--- config.mk ---
export PLATFORM = asap7
export DESIGN_NAME = fpu_req_arbiter
export DESIGN_NICKNAME = d
export VERILOG_FILES = /design/src/rtl/fpu_req_arbiter.sv
export SDC_FILE = /design/constraint.sdc
export NUM_CORES = 1
export LEC_CHECK = 0
export BUFFER_PORTS_ARGS = -buffer_cell BUFx2_ASAP7_75t_R
export CAP_MARGIN = 20
export CORE_UTILIZATION = 43
export CORNER = BC
export CTS_CLUSTER_DIAMETER = 5
export DETAILED_ROUTE_END_ITERATION = 12
export PLACE_DENSITY = 0.78
export SYNTH_ARGS = -nofsm -noshare
export SYNTH_HDL_FRONTEND = slang
export SYNTH_SLANG_ARGS = --single-unit
--- constraint.sdc ---
# times in ps, capacitances in fF
create_clock -name clock100KHz -period 176 [get_ports clock100KHz]
set_clock_uncertainty 10 [all_clocks]
set_input_delay 0 -clock clock100KHz [delete_from_list [all_inputs] [get_ports clock100KHz]]
set_output_delay 0 -clock clock100KHz [all_outputs]
set_load 0.5 [all_outputs]
--- src/rtl/fpu_req_arbiter.sv ---
// Round-robin share of one reset-started fpu between two valid/ready requesters.
// Result returns FPU_LATENCY+1 cycles after accept; a stalled response blocks new grants.
module fpu_req_arbiter #(
  parameter int FPU_LATENCY = 6,
  parameter int CNT_W       = 4
) (
  input  logic        clock100KHz,
  input  logic        reset,
  input  logic [1:0]  req_valid,
  output logic [1:0]  req_ready,
  input  logic [63:0] req_op_a,
  input  logic [63:0] req_op_b,
  output logic [1:0]  resp_valid,
  input  logic [1:0]  resp_ready,
  output logic [31:0] resp_data,
  output logic [3:0]  resp_status,
  output logic [31:0] fpu_op_a,
  output logic [31:0] fpu_op_b,
  output logic        fpu_rst_n,
  input  logic [31:0] fpu_data,
  input  logic [3:0]  fpu_status,
  output logic        busy
);

  typedef enum logic [1:0] {
    S_IDLE   = 2'd0,
    S_LAUNCH = 2'd1,
    S_WAIT   = 2'd2,
    S_RESP   = 2'd3
  } state_t;

  state_t      r_state, w_state;
  logic        r_last_grant, w_last_grant;
  logic        r_owner, w_owner;
  logic [CNT_W-1:0] r_cnt, w_cnt;
  logic [1:0]  r_resp_valid, w_resp_valid;
  logic [31:0] r_resp_data, w_resp_data;
  logic [3:0]  r_resp_status, w_resp_status;
  logic [31:0] r_op_a, w_op_a;
  logic [31:0] r_op_b, w_op_b;
  logic        r_fpu_rst_n, w_fpu_rst_n;

  logic        w_grant;
  logic [1:0]  w_req_ready;
  logic        w_hs;

  // With both ports asking, the one not served last time wins.
  assign w_grant     = (req_valid == 2'b11) ? ~r_last_grant : req_valid[1];
  assign w_req_ready = ((r_state == S_IDLE) && (req_valid != 2'b00)) ?
                       {w_grant, ~w_grant} : 2'b00;
  assign w_hs        = |(req_valid & w_req_ready);

  always_ff @(posedge clock100KHz or negedge reset) begin
    if (!reset) begin
      r_state <= S_IDLE;
    end else begin
      r_state <= w_state;
    end
  end

  always_comb begin
    w_state       = r_state;
    w_last_grant  = r_last_grant;
    w_owner       = r_owner;
    w_cnt         = r_cnt;
    w_resp_valid  = r_resp_valid;
    w_resp_data   = r_resp_data;
    w_resp_status = r_resp_status;
    w_op_a        = r_op_a;
    w_op_b        = r_op_b;
    w_fpu_rst_n   = r_fpu_rst_n;
    case (r_state)
      S_IDLE: begin
        if (w_hs) begin
          w_op_a       = w_grant ? req_op_a[63:32] : req_op_a[31:0];
          w_op_b       = w_grant ? req_op_b[63:32] : req_op_b[31:0];
          w_owner      = w_grant;
          w_last_grant = w_grant;
          w_fpu_rst_n  = 1'b0;
          w_state      = S_LAUNCH;
        end else begin
          w_fpu_rst_n  = 1'b1;
        end
      end
      S_LAUNCH: begin
        w_fpu_rst_n = 1'b1;
        w_cnt       = '0;
        w_state     = S_WAIT;
      end
      S_WAIT: begin
        w_cnt = r_cnt + CNT_W'(1);
        if (r_cnt == CNT_W'(FPU_LATENCY - 1)) begin
          w_resp_data   = fpu_data;
          w_resp_status = fpu_status;
          w_resp_valid  = {r_owner, ~r_owner};
          w_state       = S_RESP;
        end
      end
      S_RESP: begin
        if (resp_ready[r_owner]) begin
          w_resp_valid = 2'b00;
          w_state      = S_IDLE;
        end
      end
      default: w_state = S_IDLE;
    endcase
  end

  always_ff @(posedge clock100KHz or negedge reset) begin
    if (!reset) begin
      r_last_grant  <= 1'b1;
      r_owner       <= 1'b0;
      r_cnt         <= '0;
      r_resp_valid  <= 2'b00;
      r_resp_data   <= '0;
      r_resp_status <= '0;
      r_op_a        <= '0;
      r_op_b        <= '0;
      r_fpu_rst_n   <= 1'b0;
    end else begin
      r_last_grant  <= w_last_grant;
      r_owner       <= w_owner;
      r_cnt         <= w_cnt;
      r_resp_valid  <= w_resp_valid;
      r_resp_data   <= w_resp_data;
      r_resp_status <= w_resp_status;
      r_op_a        <= w_op_a;
      r_op_b        <= w_op_b;
      r_fpu_rst_n   <= w_fpu_rst_n;
    end
  end

  assign req_ready   = w_req_ready;
  assign resp_valid  = r_resp_valid;
  assign resp_data   = r_resp_data;
  assign resp_status = r_resp_status;
  assign fpu_op_a    = r_op_a;
  assign fpu_op_b    = r_op_b;
  assign fpu_rst_n   = r_fpu_rst_n;
  assign busy        = (r_state != S_IDLE);

endmodule

After elaboration in Yosys (flattened, before gate mapping) --
Cells that the tools add are included. Widths: inputs -> output; s select.
Storage, ports and cells: ROM bits 0, latch bits 0, word-level logic and storage cells 51, bits in writable memories 0, register bits after elaboration 111, output and inout bits 106, memories 0
Cells by class: div/mod/pow operators 0, equality and inequality tests 8, shifts and indexed selects 0, muxes and demuxes 15, add/sub/neg operators 1, reductions and logical operators 12, order comparisons 1, $mul 0, bitwise gates (word level) 4
Operators with widths (count):
- $mux 32 | 2
- $mux 2 | 5
- $reduce_bool 2->1 | 5
- $pmux 2 s4 | 1
- $pmux 4 s2 | 1
- $eq 2x2->1 const B | 3
- $ne 2x2->1 const B | 3
- $reduce_and 3->1 | 2
- $add 4x1->4 const B | 1
- $eq 4x3->1 const B | 1
- $mux 1 | 4
- $pmux 2 s2 | 1
- $reduce_and 2->1 | 2
- $not 1->1 | 3
- $and 2x2->2 | 1
- $eq 2x1->1 const B | 1
- $logic_not 2->1 | 1
- $lt 1x2->1 const B | 1
- $pmux 1 s2 | 1
- $reduce_or 2->1 | 1
- $logic_and 1x1->1 | 1

Longest topological paths before layout --
Gate-level depths: netlist of the first run.
depth after elaboration 8, mapped depth 7

Worst setup path before layout of the first run --
Ideal clock, no wire load.
path kind reg2reg, from reg r_state[1], to reg r_resp_data[10] (netlist: resp_data[10]), required time 151.3 ps, data arrival time 166.3 ps, path buffers 3, stages on the path, launching flop included 8, path slack -15.1 ps, path through DFFASRHQNx1 BUFx6f NOR2x1 AND5x1 BUFx3 BUFx3 AND2x2 AO21x1
On the way: longest elaborated chain between the ends 2
RTL lines:
- from (decl) | line 32 | state_t r_state, w_state;
- from (signal assigned) | line 57 | r_state <= w_state;
- $eq 2x2->1 | line 72 | case (r_state)
- $reduce_and 2->1 (no line)
- to (signal assigned) | line 125 | r_resp_data <= w_resp_data;
- to (decl) | line 37 | logic [31:0] r_resp_data, w_resp_data;
No other way between the ends. A chain may end at the register's enable or synchronous reset.

Worst setup path after layout of the first run --
from reg r_state[1], to reg r_op_a[7] (netlist: fpu_op_a[7])
On the way: longest elaborated chain between the ends 6
RTL lines:
- $logic_not 2->1 (*) | line 49, 72
- $logic_and 1x1->1 | line 49 | assign w_req_ready = ((r_state == S_IDLE) && (req_valid != 2'b00)) ?
- $mux 2 | line 49
- $and 2x2->2 | line 51 | assign w_hs = |(req_valid & w_req_ready);
- $reduce_or 2->1 | line 51
- $reduce_and 2->1 (no line) (*)
- to (signal assigned) | line 127 | r_op_a <= w_op_a;
- to (decl) | line 39 | logic [31:0] r_op_a, w_op_a;
Mark *: on every way between the ends. The rest lies on a longest branch, timed or not.

==> results of run 1 <==
==> power groups by stage <==
stage | Sequential [W] | Clock, W | Combinational (W)
after floorplan | 0.00170 | 0 | 0.00126
after global placement | 0.00171 | 0 | 0.00195
after detailed placement | 0.00171 | 0 | 0.00197
after CTS | 0.00168 | 0.000550 | 0.00216
after global routing | 0.00172 | 0.000585 | 0.00250
final | 0.00170 | 0.000565 | 0.00243
==> logic make-up after synthesis <==
logic type / count (synthesis) / synth area share (%)
buffers and inverters: 145 / 10.6
and+or+nand+nor: 51 / 6.41
xor gates and xnor gates: 1 / 0.226
DFF: 111 / 59.3
AOI/OAI and AO/OA: 122 / 23.4
other: 1 / 0.0616
==> synth_stat cells <==
cell type                instances  area [um^2]
AND5x1_ASAP7_75t_R               2        0.233
INVx2_ASAP7_75t_R                1       0.0583
AO21x2_ASAP7_75t_R               1        0.102
AO222x2_ASAP7_75t_R             64         11.2
BUFx2_ASAP7_75t_R               21         1.53
AND2x2_ASAP7_75t_R              38         3.32
BUFx6f_ASAP7_75t_R               2        0.292
OR5x1_ASAP7_75t_R                1        0.117
OA21x2_ASAP7_75t_R               2        0.204
AOI21x1_ASAP7_75t_R              2        0.233
NAND2x1_ASAP7_75t_R              1       0.0875
AO21x1_ASAP7_75t_R              45         3.94
INVx1_ASAP7_75t_R              113         4.94
AND3x1_ASAP7_75t_R               4        0.350
OR2x2_ASAP7_75t_R                3        0.262
BUFx3_ASAP7_75t_R                8        0.700
DFFASRHQNx1_ASAP7_75t_R        111         42.1
AO32x1_ASAP7_75t_R               2        0.233
OAI21x1_ASAP7_75t_R              1        0.117
TIEHIx1_ASAP7_75t_R              1       0.0437
XNOR2x2_ASAP7_75t_R              1        0.160
OA211x2_ASAP7_75t_R              5        0.583
NOR2x1_ASAP7_75t_R               2        0.175
==> worst register-to-register path, delay by kind of cell (launching register included) <==
family                 cells  stage delay (ps)
AND/OR/NAND/NOR            1               20
buffers and inverters      2               38
AO/OA/AOI/OAI              2               76
flip-flops                 1               45
==> through the flow <==
step	instance area [um^2]	utilization, %
2_1_floorplan	76.5	-
3_3_place_gp	99.2	61.1
3_5_place_dp	99.2	61.1
4_1_cts	117	71.9
5_1_grt	134	82.6
6_report	134	82.6
==> layer usage <==
metal / wire length, um / share of wire (%) / vias to the layer above / global-route usage, %
M7: 0 / 0 / - / 0
M6: 0 / 0 / 0 / 0
M5: 301 / 9.4 / 0 / 8.49
M4: 439 / 14 / 248 / 4.58
M3: 1680 / 53 / 1062 / 26.1
M2: 773 / 24 / 4473 / 24.5
M1: - / - / 3023 / -
==> how the worst min path moves through the flow <==
stage	startpoint	to	slack, ps	cells after the start
3_3_place_gp	reset	fpu_op_b[21]	6	1
5_1_grt	req_op_a[58]	fpu_op_a[26]	-25	4
3_5_place_dp	reset	fpu_op_b[23]	6	1
6_report	req_op_b[63]	fpu_op_b[31]	-22	4
2_1_floorplan	reset	r_last_grant	-36	0
4_1_cts	req_op_b[27]	fpu_op_b[27]	-46	2
==> what timing repair did <==
item / in CTS / in global routing
endpoints found under the setup margin: 62 / 105
cloned: 5 / 3
hold buffers: 188 / 228
setup buffers: 8 / 2
gates resized for setup: 31 / 10
hold endpoints to repair: 215 / 104
pin swaps: 5 / 4
==> layout make-up <==
type	count	area, um^2	share of cell area [%]
Timing Repair Buffer	734	56.0	41.8
Sequential cell	111	42.1	31.4
Multi-Input combinational cell	174	21.6	16.1
Inverter	114	5.00	3.73
Tie cell	111	4.86	3.62
Tap cell	94	2.74	2.04
Clock buffer	13	1.57	1.17
Clock inverter	3	0.292	0.217
==> state kept, by name, indices dropped and copies added, names as in the netlist <==
signal and count:
fpu_op_a 32, fpu_op_b 32, fpu_rst_n 1, r_cnt 4, r_last_grant 1, r_owner 1, r_state 2, resp_data 32
resp_status 4, resp_valid 2
==> insert_results.sql, run 1 <==
INSERT INTO impl_metrics (metric_group, metric, value, unit) VALUES
('setup_path', 'timing.critical_path.depth', '5', ''),
('global_route', 'via_count_of_the_first_global_routing_pass', '7040', ''),
('cts', 'clkLatencyLatePin', '50', 'ps'),
('routing', 'route.detailed.vias_per_inst', '6.50', ''),
('sta', 'finalHoldViolations', '74', ''),
('global_route', 'grt_max_degree', '35', ''),
('power_and_ir_drop', 'power.share.switching', '33.3', '%'),
('floorplanning', 'placementRows', '47', ''),
('setup_path', 'critPathMaxFanout', '26', ''),
('routing', 'route.vias.total', '8806', ''),
('sta', 'tmin_final', '193', 'ps'),
('cts', 'numClockSinks', '111', ''),
('setup_path', 'worstPathRequired', '211', 'ps'),
('cells_and_area', 'fin_cells', '1354', ''),
('routing', 'final_antenna_net_count', '0', ''),
('floorplanning', 'start_util', '43.7', '%'),
('sta', 'max_freq', '5.17', 'GHz'),
('synthesis', 'synth.avg_cell_area', '0.165', 'um^2'),
('placement', 'post-dp-hpwl', '1.59', 'mm'),
('cells_and_area', 'share_of_final_layout_standard_cells_stronger_than_drive_strength_1', '69.0', '%'),
('sta', 'tightest_slew', '60.8', 'ps'),
('setup_path', 'timing.critical_path.cells', 'AND2x2, OA211x2, BUFx4f, BUFx12f, AO222x2', ''),
('sta', 'setup-tns-final', '-760', 'ps'),
('sta', 'max-slew-margin-rel', '81.0', '%'),
('cts', 'maximum_number_of_buffers_from_clock_root_to_sink', '2', ''),
('global_route', 'grt_usage', '12.9', '%'),
('setup_path', 'critical_path_start_end_classification', 'reg2reg', ''),
('global_route', 'grt_pass1_wl', '3.60', 'mm'),
('cts', 'cts-buffers-inserted', '9', ''),
('global_route', 'globalRouteOverflowTotal', '0', ''),
('floorplanning', 'die_area', '220', 'um^2'),
('sta', 'slew_viol_final', '0', ''),
('cts', 'htree_levels', '3', ''),
('cells_and_area', 'number_of_fill_cells_in_the_layout', '559', ''),
('setup_path', 'critPathCaptureType', 'register', ''),
('power_and_ir_drop', 'comb_power_share', '51.7', '%'),
('floorplanning', 'io_pins', '276', ''),
('run_status', 'violations', 'hold timing, setup timing', ''),
('setup_path', 'crit_path_capture', 'fpu_op_a[7]', ''),
('synthesis', 'mappedNetlistArea', '71.0', 'um^2'),
('run', 'drv.max_cap_violation_count', '0', ''),
('synthesis', 'synthesis.instances', '431', ''),
('setup_path', 'critical_path.reg2reg.endpoint', 'fpu_op_a[7]', ''),
('power_and_ir_drop', 'power.total', '0.00470', 'W'),
('cts', 'tritoncts', 'done', ''),
('cells_and_area', 'final_common_cell', 'BUFx2_ASAP7_75t_R', ''),
('routing', 'detail_route.drc_violations', '0', ''),
('synthesis', 'yosys_warnings', '1', ''),
('sta', 'final-setup-viol-count', '104', ''),
('setup_path', 'cpPeakStageDelay', '45', 'ps'),
('floorplanning', 'die_height', '14.8', 'um'),
('setup_path', 'startpoint', 'r_state[1]', ''),
('setup_path', 'worst_path_dominant_cell_family', 'compound AO/OA/AOI/OAI gates', ''),
('setup_path', 'worstPathArrival', '229', 'ps'),
('placement', 'dpl.cell_count', '906', ''),
('sta', 'fin_hold_ws', '-21.9', 'ps'),
('setup_path', 'crit_slowest_cell', 'DFFASRHQNx1_ASAP7_75t_R', ''),
('routing', 'detailedRoute.firstPassIterationCount', '4', ''),
('placement', 'pre_cts_ws', '-0.313', 'ps'),
('cells_and_area', 'num-nets-final', '1425', ''),
('setup_path', 'r2r.worst_path.cells', '5', ''),
('sta', 'final_critical_path_setup_slack', '-17.5', 'ps'),
('routing', 'drt_iter0_drc', '261', ''),
('power_and_ir_drop', 'internal_dissipation', '0.00314', 'W'),
('synthesis', 'synth.lib_cells_used.distinct', '23', ''),
('routing', 'route.detailed.wl_per_inst', '2.36', 'um'),
('routing', 'wl', '3.19', 'mm'),
('setup_path', 'critical_path.startpoint_type', 'register', ''),
('placement', 'gpl.final_weighted_congestion', '0.601', ''),
('run_status', 'outcome', 'complete, but fails checks', ''),
('power_and_ir_drop', 'power_frac_seq', '36.2', '%');
Power figures use the tool's default switching activity.
==> run 2: changes to the inputs <==
--- a/config.mk
+++ b/config.mk
@@ -5,9 +5,10 @@
 export SDC_FILE = /design/constraint.sdc
 export NUM_CORES = 1
 export LEC_CHECK = 0
+export ABC_AREA = 1
 export BUFFER_PORTS_ARGS = -buffer_cell BUFx2_ASAP7_75t_R
 export CAP_MARGIN = 20
-export CORE_UTILIZATION = 43
+export CORE_UTILIZATION = 46
 export CORNER = BC
 export CTS_CLUSTER_DIAMETER = 5
 export DETAILED_ROUTE_END_ITERATION = 12
==> insert_results.sql, run 2 <==
INSERT INTO impl_metrics (metric_group, metric, value, unit) VALUES
('routing', 'wl', '4.27', 'mm'),
('setup_path', 'cp_most_frequent_cell', 'BUFx6f_ASAP7_75t_R', ''),
('synthesis', 'synth_simple_gate_area_share', '30.5', '%'),
('synthesis', 'async_flop_share', '100', '%'),
('routing', 'final_antenna_net_count', '0', ''),
('floorplanning', 'placementRows', '52', ''),
('cells_and_area', 'num-nets-final', '1839', ''),
('placement', 'post-dp-hpwl', '1.76', 'mm'),
('setup_path', 'startpoint', 'r_state[0]', ''),
('sta', 'max_freq', '5.21', 'GHz'),
('cts', 'numClockSinks', '111', ''),
('floorplanning', 'fp.coreArea', '201', 'um^2'),
('routing', 'route.detailed.wl_per_inst', '2.40', 'um'),
('setup_path', 'critical_path.startpoint_type', 'register', ''),
('power_and_ir_drop', 'power.clock.fraction', '9.3', '%'),
('global_route', 'via_count_of_the_first_global_routing_pass', '8880', ''),
('power_and_ir_drop', 'comb_power_share', '58.9', '%'),
('cts', 'htree_levels', '3', ''),
('routing', 'drt_iter0_drc', '187', ''),
('synthesis', 'yosys.area_share.adder', '0', '%'),
('run_status', 'violations', 'hold timing, setup timing', ''),
('synthesis', 'yosys_warnings', '1', ''),
('sta', 'tmin_final', '192', 'ps'),
('routing', 'routedLengthm2', '1.06', 'mm'),
('synthesis', 'yosys.area.top_type_share', '44.4', '%'),
('sta', 'tightest_slew', '135', 'ps'),
('hold_path', 'min_delay_path_depth', '6', ''),
('cells_and_area', 'count_of_inserted_antenna_diode_cells', '0', ''),
('power_and_ir_drop', 'vdd.ir_drop.worst', '12.0', 'mV'),
('sta', 'finalHoldViolations', '57', ''),
('cts', 'clkLatencyLatePin', '53', 'ps'),
('setup_path', 'critical_path.reg2reg.endpoint', 'fpu_op_a[3]', ''),
('synthesis', 'mappedNetlistArea', '94.7', 'um^2'),
('floorplanning', 'start_util', '47.1', '%'),
('sta', 'fin_hold_ws', '-16.2', 'ps'),
('hold_path', 'timing.hold.worst.class', 'in2reg', ''),
('cts', 'maximum_number_of_buffers_from_clock_root_to_sink', '2', ''),
('setup_path', 'r2r_start', 'r_state[0]', ''),
('cells_and_area', 'final_common_cell', 'BUFx2_ASAP7_75t_R', ''),
('setup_path', 'worstPathArrival', '182', 'ps'),
('setup_path', 'critical_path_start_end_classification', 'reg2out', ''),
('cts', 'tritoncts', 'done', ''),
('sta', 'slew_viol_final', '0', ''),
('cells_and_area', 'share_of_final_layout_standard_cells_stronger_than_drive_strength_1', '61.5', '%'),
('sta', 'final-setup-viol-count', '102', ''),
('routing', 'm3RoutedLength', '2.25', 'mm'),
('run_status', 'outcome', 'complete, but fails checks', ''),
('cts', 'clock_root_buffer', 'BUFx4_ASAP7_75t_R', ''),
('synthesis', 'yosysTopAreaCell', 'DFFASRHQNx1_ASAP7_75t_R', ''),
('placement', 'port-buffer-count', '275', ''),
('global_route', 'grt_pass1_wl', '4.52', 'mm'),
('global_route', 'grt_max_degree', '61', ''),
('synthesis', 'post_synth_most_frequent_cells', 'NAND2x1_ASAP7_75t_R, DFFASRHQNx1_ASAP7_75t_R, INVx1_ASAP7_75t_R', ''),
('power_and_ir_drop', 'internal_dissipation', '0.00353', 'W'),
('placement', 'gpl.final_weighted_congestion', '0.572', ''),
('cts', 'clk_pin_slew_worst_paths', '29', 'ps'),
('sta', 'max-slew-margin-rel', '57.9', '%'),
('floorplanning', 'die_area', '267', 'um^2'),
('setup_path', 'critPathMaxFanout', '2', ''),
('routing', 'route.detailed.vias_per_inst', '6.48', ''),
('cells_and_area', 'area_added_between_synthesis_and_finish', '83.1', '%'),
('synthesis', 'synth.yosys.seq_area_share', '44.4', '%'),
('power_and_ir_drop', 'leakagePower', '100', 'nW'),
('routing', 'route.vias.total', '11527', ''),
('sta', 'post-route-period-util', '109', '%'),
('floorplanning', 'io_pins', '276', ''),
('power_and_ir_drop', 'p_switching', '0.00253', 'W'),
('synthesis', 'synth_top_cells_by_area', 'DFFASRHQNx1_ASAP7_75t_R, NAND2x1_ASAP7_75t_R, OAI21x1_ASAP7_75t_R', ''),
('cts', 'cts-buffers-inserted', '9', ''),
('sta', 'rsz0062_at_grt', 'true', ''),
('floorplanning', 'fp.dieW', '16.3', 'um'),
('routing', 'wl_m4', '621', 'um'),
('global_route', 'globalRouteOverflowTotal', '0', ''),
('setup_path', 'rrSetupSlack', '-15', 'ps'),
('synthesis', 'yosys_most_used_dff', 'DFFASRHQNx1_ASAP7_75t_R', ''),
('routing', 'detail_route.drc_violations', '0', ''),
('synthesis', 'synth.lib_cells_used.distinct', '23', ''),
('synthesis', 'share_of_the_synthesized_area_in_compound_gates_ao_oa_aoi_oai', '14.7', '%'),
('global_route', 'grt_usage', '13.3', '%'),
('setup_path', 'crit_slowest_cell', 'DFFASRHQNx1_ASAP7_75t_R', ''),
('setup_path', 'critPathBufInv', '3', ''),
('power_and_ir_drop', 'power.total', '0.00607', 'W'),
('power_and_ir_drop', 'power_frac_seq', '31.7', '%'),
('setup_path', 'cpPeakStageDelay', '53', 'ps'),
('power_and_ir_drop', 'power.share.switching', '41.8', '%'),
('synthesis', 'synthesis.instances', '695', ''),
('routing', 'detailedRoute.firstPassIterationCount', '4', ''),
('setup_path', 'worstPathRequired', '166', 'ps'),
('synthesis', 'postSynthRegisterBits', '111', ''),
('setup_path', 'timing.critical_path.cells', 'NAND2x2, NOR2x2, BUFx6f, BUFx12f, AND2x4, BUFx6f', ''),
('sta', 'setup-tns-final', '-923', 'ps'),
('synthesis', 'synth.avg_cell_area', '0.136', 'um^2'),
('sta', 'final_critical_path_setup_slack', '-15.9', 'ps'),
('synthesis', 'synth_most_common_cell', 'NAND2x1_ASAP7_75t_R', ''),
('setup_path', 'r2r.worst_path.cells', '7', ''),
('setup_path', 'worst_path_dominant_cell_family', 'flip-flops', ''),
('floorplanning', 'die_height', '16.3', 'um'),
('run', 'drv.max_cap_violation_count', '0', ''),
('synthesis', 'synth_comb_area_leader', 'simple AND/OR/NAND/NOR gates', ''),
('hold_path', 'whs_endpoint', 'fpu_op_a[2]', ''),
('power_and_ir_drop', 'power_density_over_the_cells', '35000', 'nW/um^2'),
('hold_path', 'hp-start', 'req_op_a[2]', ''),
('synthesis', 'xor_xnor_share_of_the_synthesized_area', '0', '%'),
('cells_and_area', 'layout.cells.most_common_list', 'BUFx2_ASAP7_75t_R, NAND2x1_ASAP7_75t_R, DFFASRHQNx1_ASAP7_75t_R, TIEHIx1_ASAP7_75t_R, INVx1_ASAP7_75t_R', ''),
('setup_path', 'critPathCaptureType', 'output pin', '');
## run 2: power groups by stage
stage | logic, W | clock network, W | registers [W]
CTS | 0.00304 | 0.000548 | 0.00188
detailed placement | 0.00268 | 0 | 0.00191
finish | 0.00358 | 0.000567 | 0.00193
floorplan | 0.00186 | 0 | 0.00188
global placement | 0.00266 | 0 | 0.00190
global route | 0.00367 | 0.000585 | 0.00194
## run 2: stage by stage
| stage | utilization (%) | cells | setup slack (ps) | instance area [um^2] |
|---|---|---|---|---|
| CTS | 73.9 | 1471 | -15.3 | 148 |
| global placement | 61.2 | 1180 | -2.94 | 123 |
| global route | 86.3 | 1778 | -22.0 | 173 |
| finish | 86.3 | 1778 | -15.9 | 173 |
| floorplan | - | 805 | -5.44 | 99.7 |
| detailed placement | 61.2 | 1180 | -3.83 | 123 |
## run 2: cell type report
type / count / area [um^2]
clock inverter: 7 / 1.84
sequential: 111 / 42.1
tap: 104 / 3.03
clock buffer: 9 / 0.919
fill: 582 / 27.5
multi-input combinational: 427 / 43.9
inverter: 114 / 5.16
tie: 111 / 4.86
timing repair buffer: 895 / 71.7
## run 2: how the worst max path moves through the flow
| stage | cells past startpoint | to | slack, ps |
|---|---|---|---|
| after floorplan | 8 | resp_data[27] | -5 |
| after global placement | 8 | resp_data[3] | -3 |
| after detailed placement | 8 | resp_data[7] | -4 |
| after CTS | 6 | req_ready[0] | -15 |
| after global routing | 6 | req_ready[0] | -22 |
| final | 6 | req_ready[0] | -16 |
## run 2: cells by family after synthesis
kind of cell | count (synthesis)
buffers and inverters | 157
AO/OA/AOI/OAI | 120
AND/OR/NAND/NOR | 306
flip-flops | 111
other | 1
## run 2: tightest hold or removal path: cells and delay by family
family                 cells  cell delay [ps]
AO/OA/AOI/OAI              1                8
buffers and inverters      3               35
AND/OR/NAND/NOR            2               20
## run 2: layer usage
metal,GRT usage [%],share of wire (%)
M6,0,0.047
M7,0,0
M4,4.96,15
M5,4.20,7.9
M3,29.0,53
M2,26.6,25
## run 2: repair_timing
item                                   in CTS  in global routing
pin swaps                                   8                 16
gates resized for setup                    43                 56
endpoints found under the hold margin     218                100
setup endpoints to repair                  45                107
setup buffers                              22                  8
hold buffers                              246                297
cloned                                      9                  8
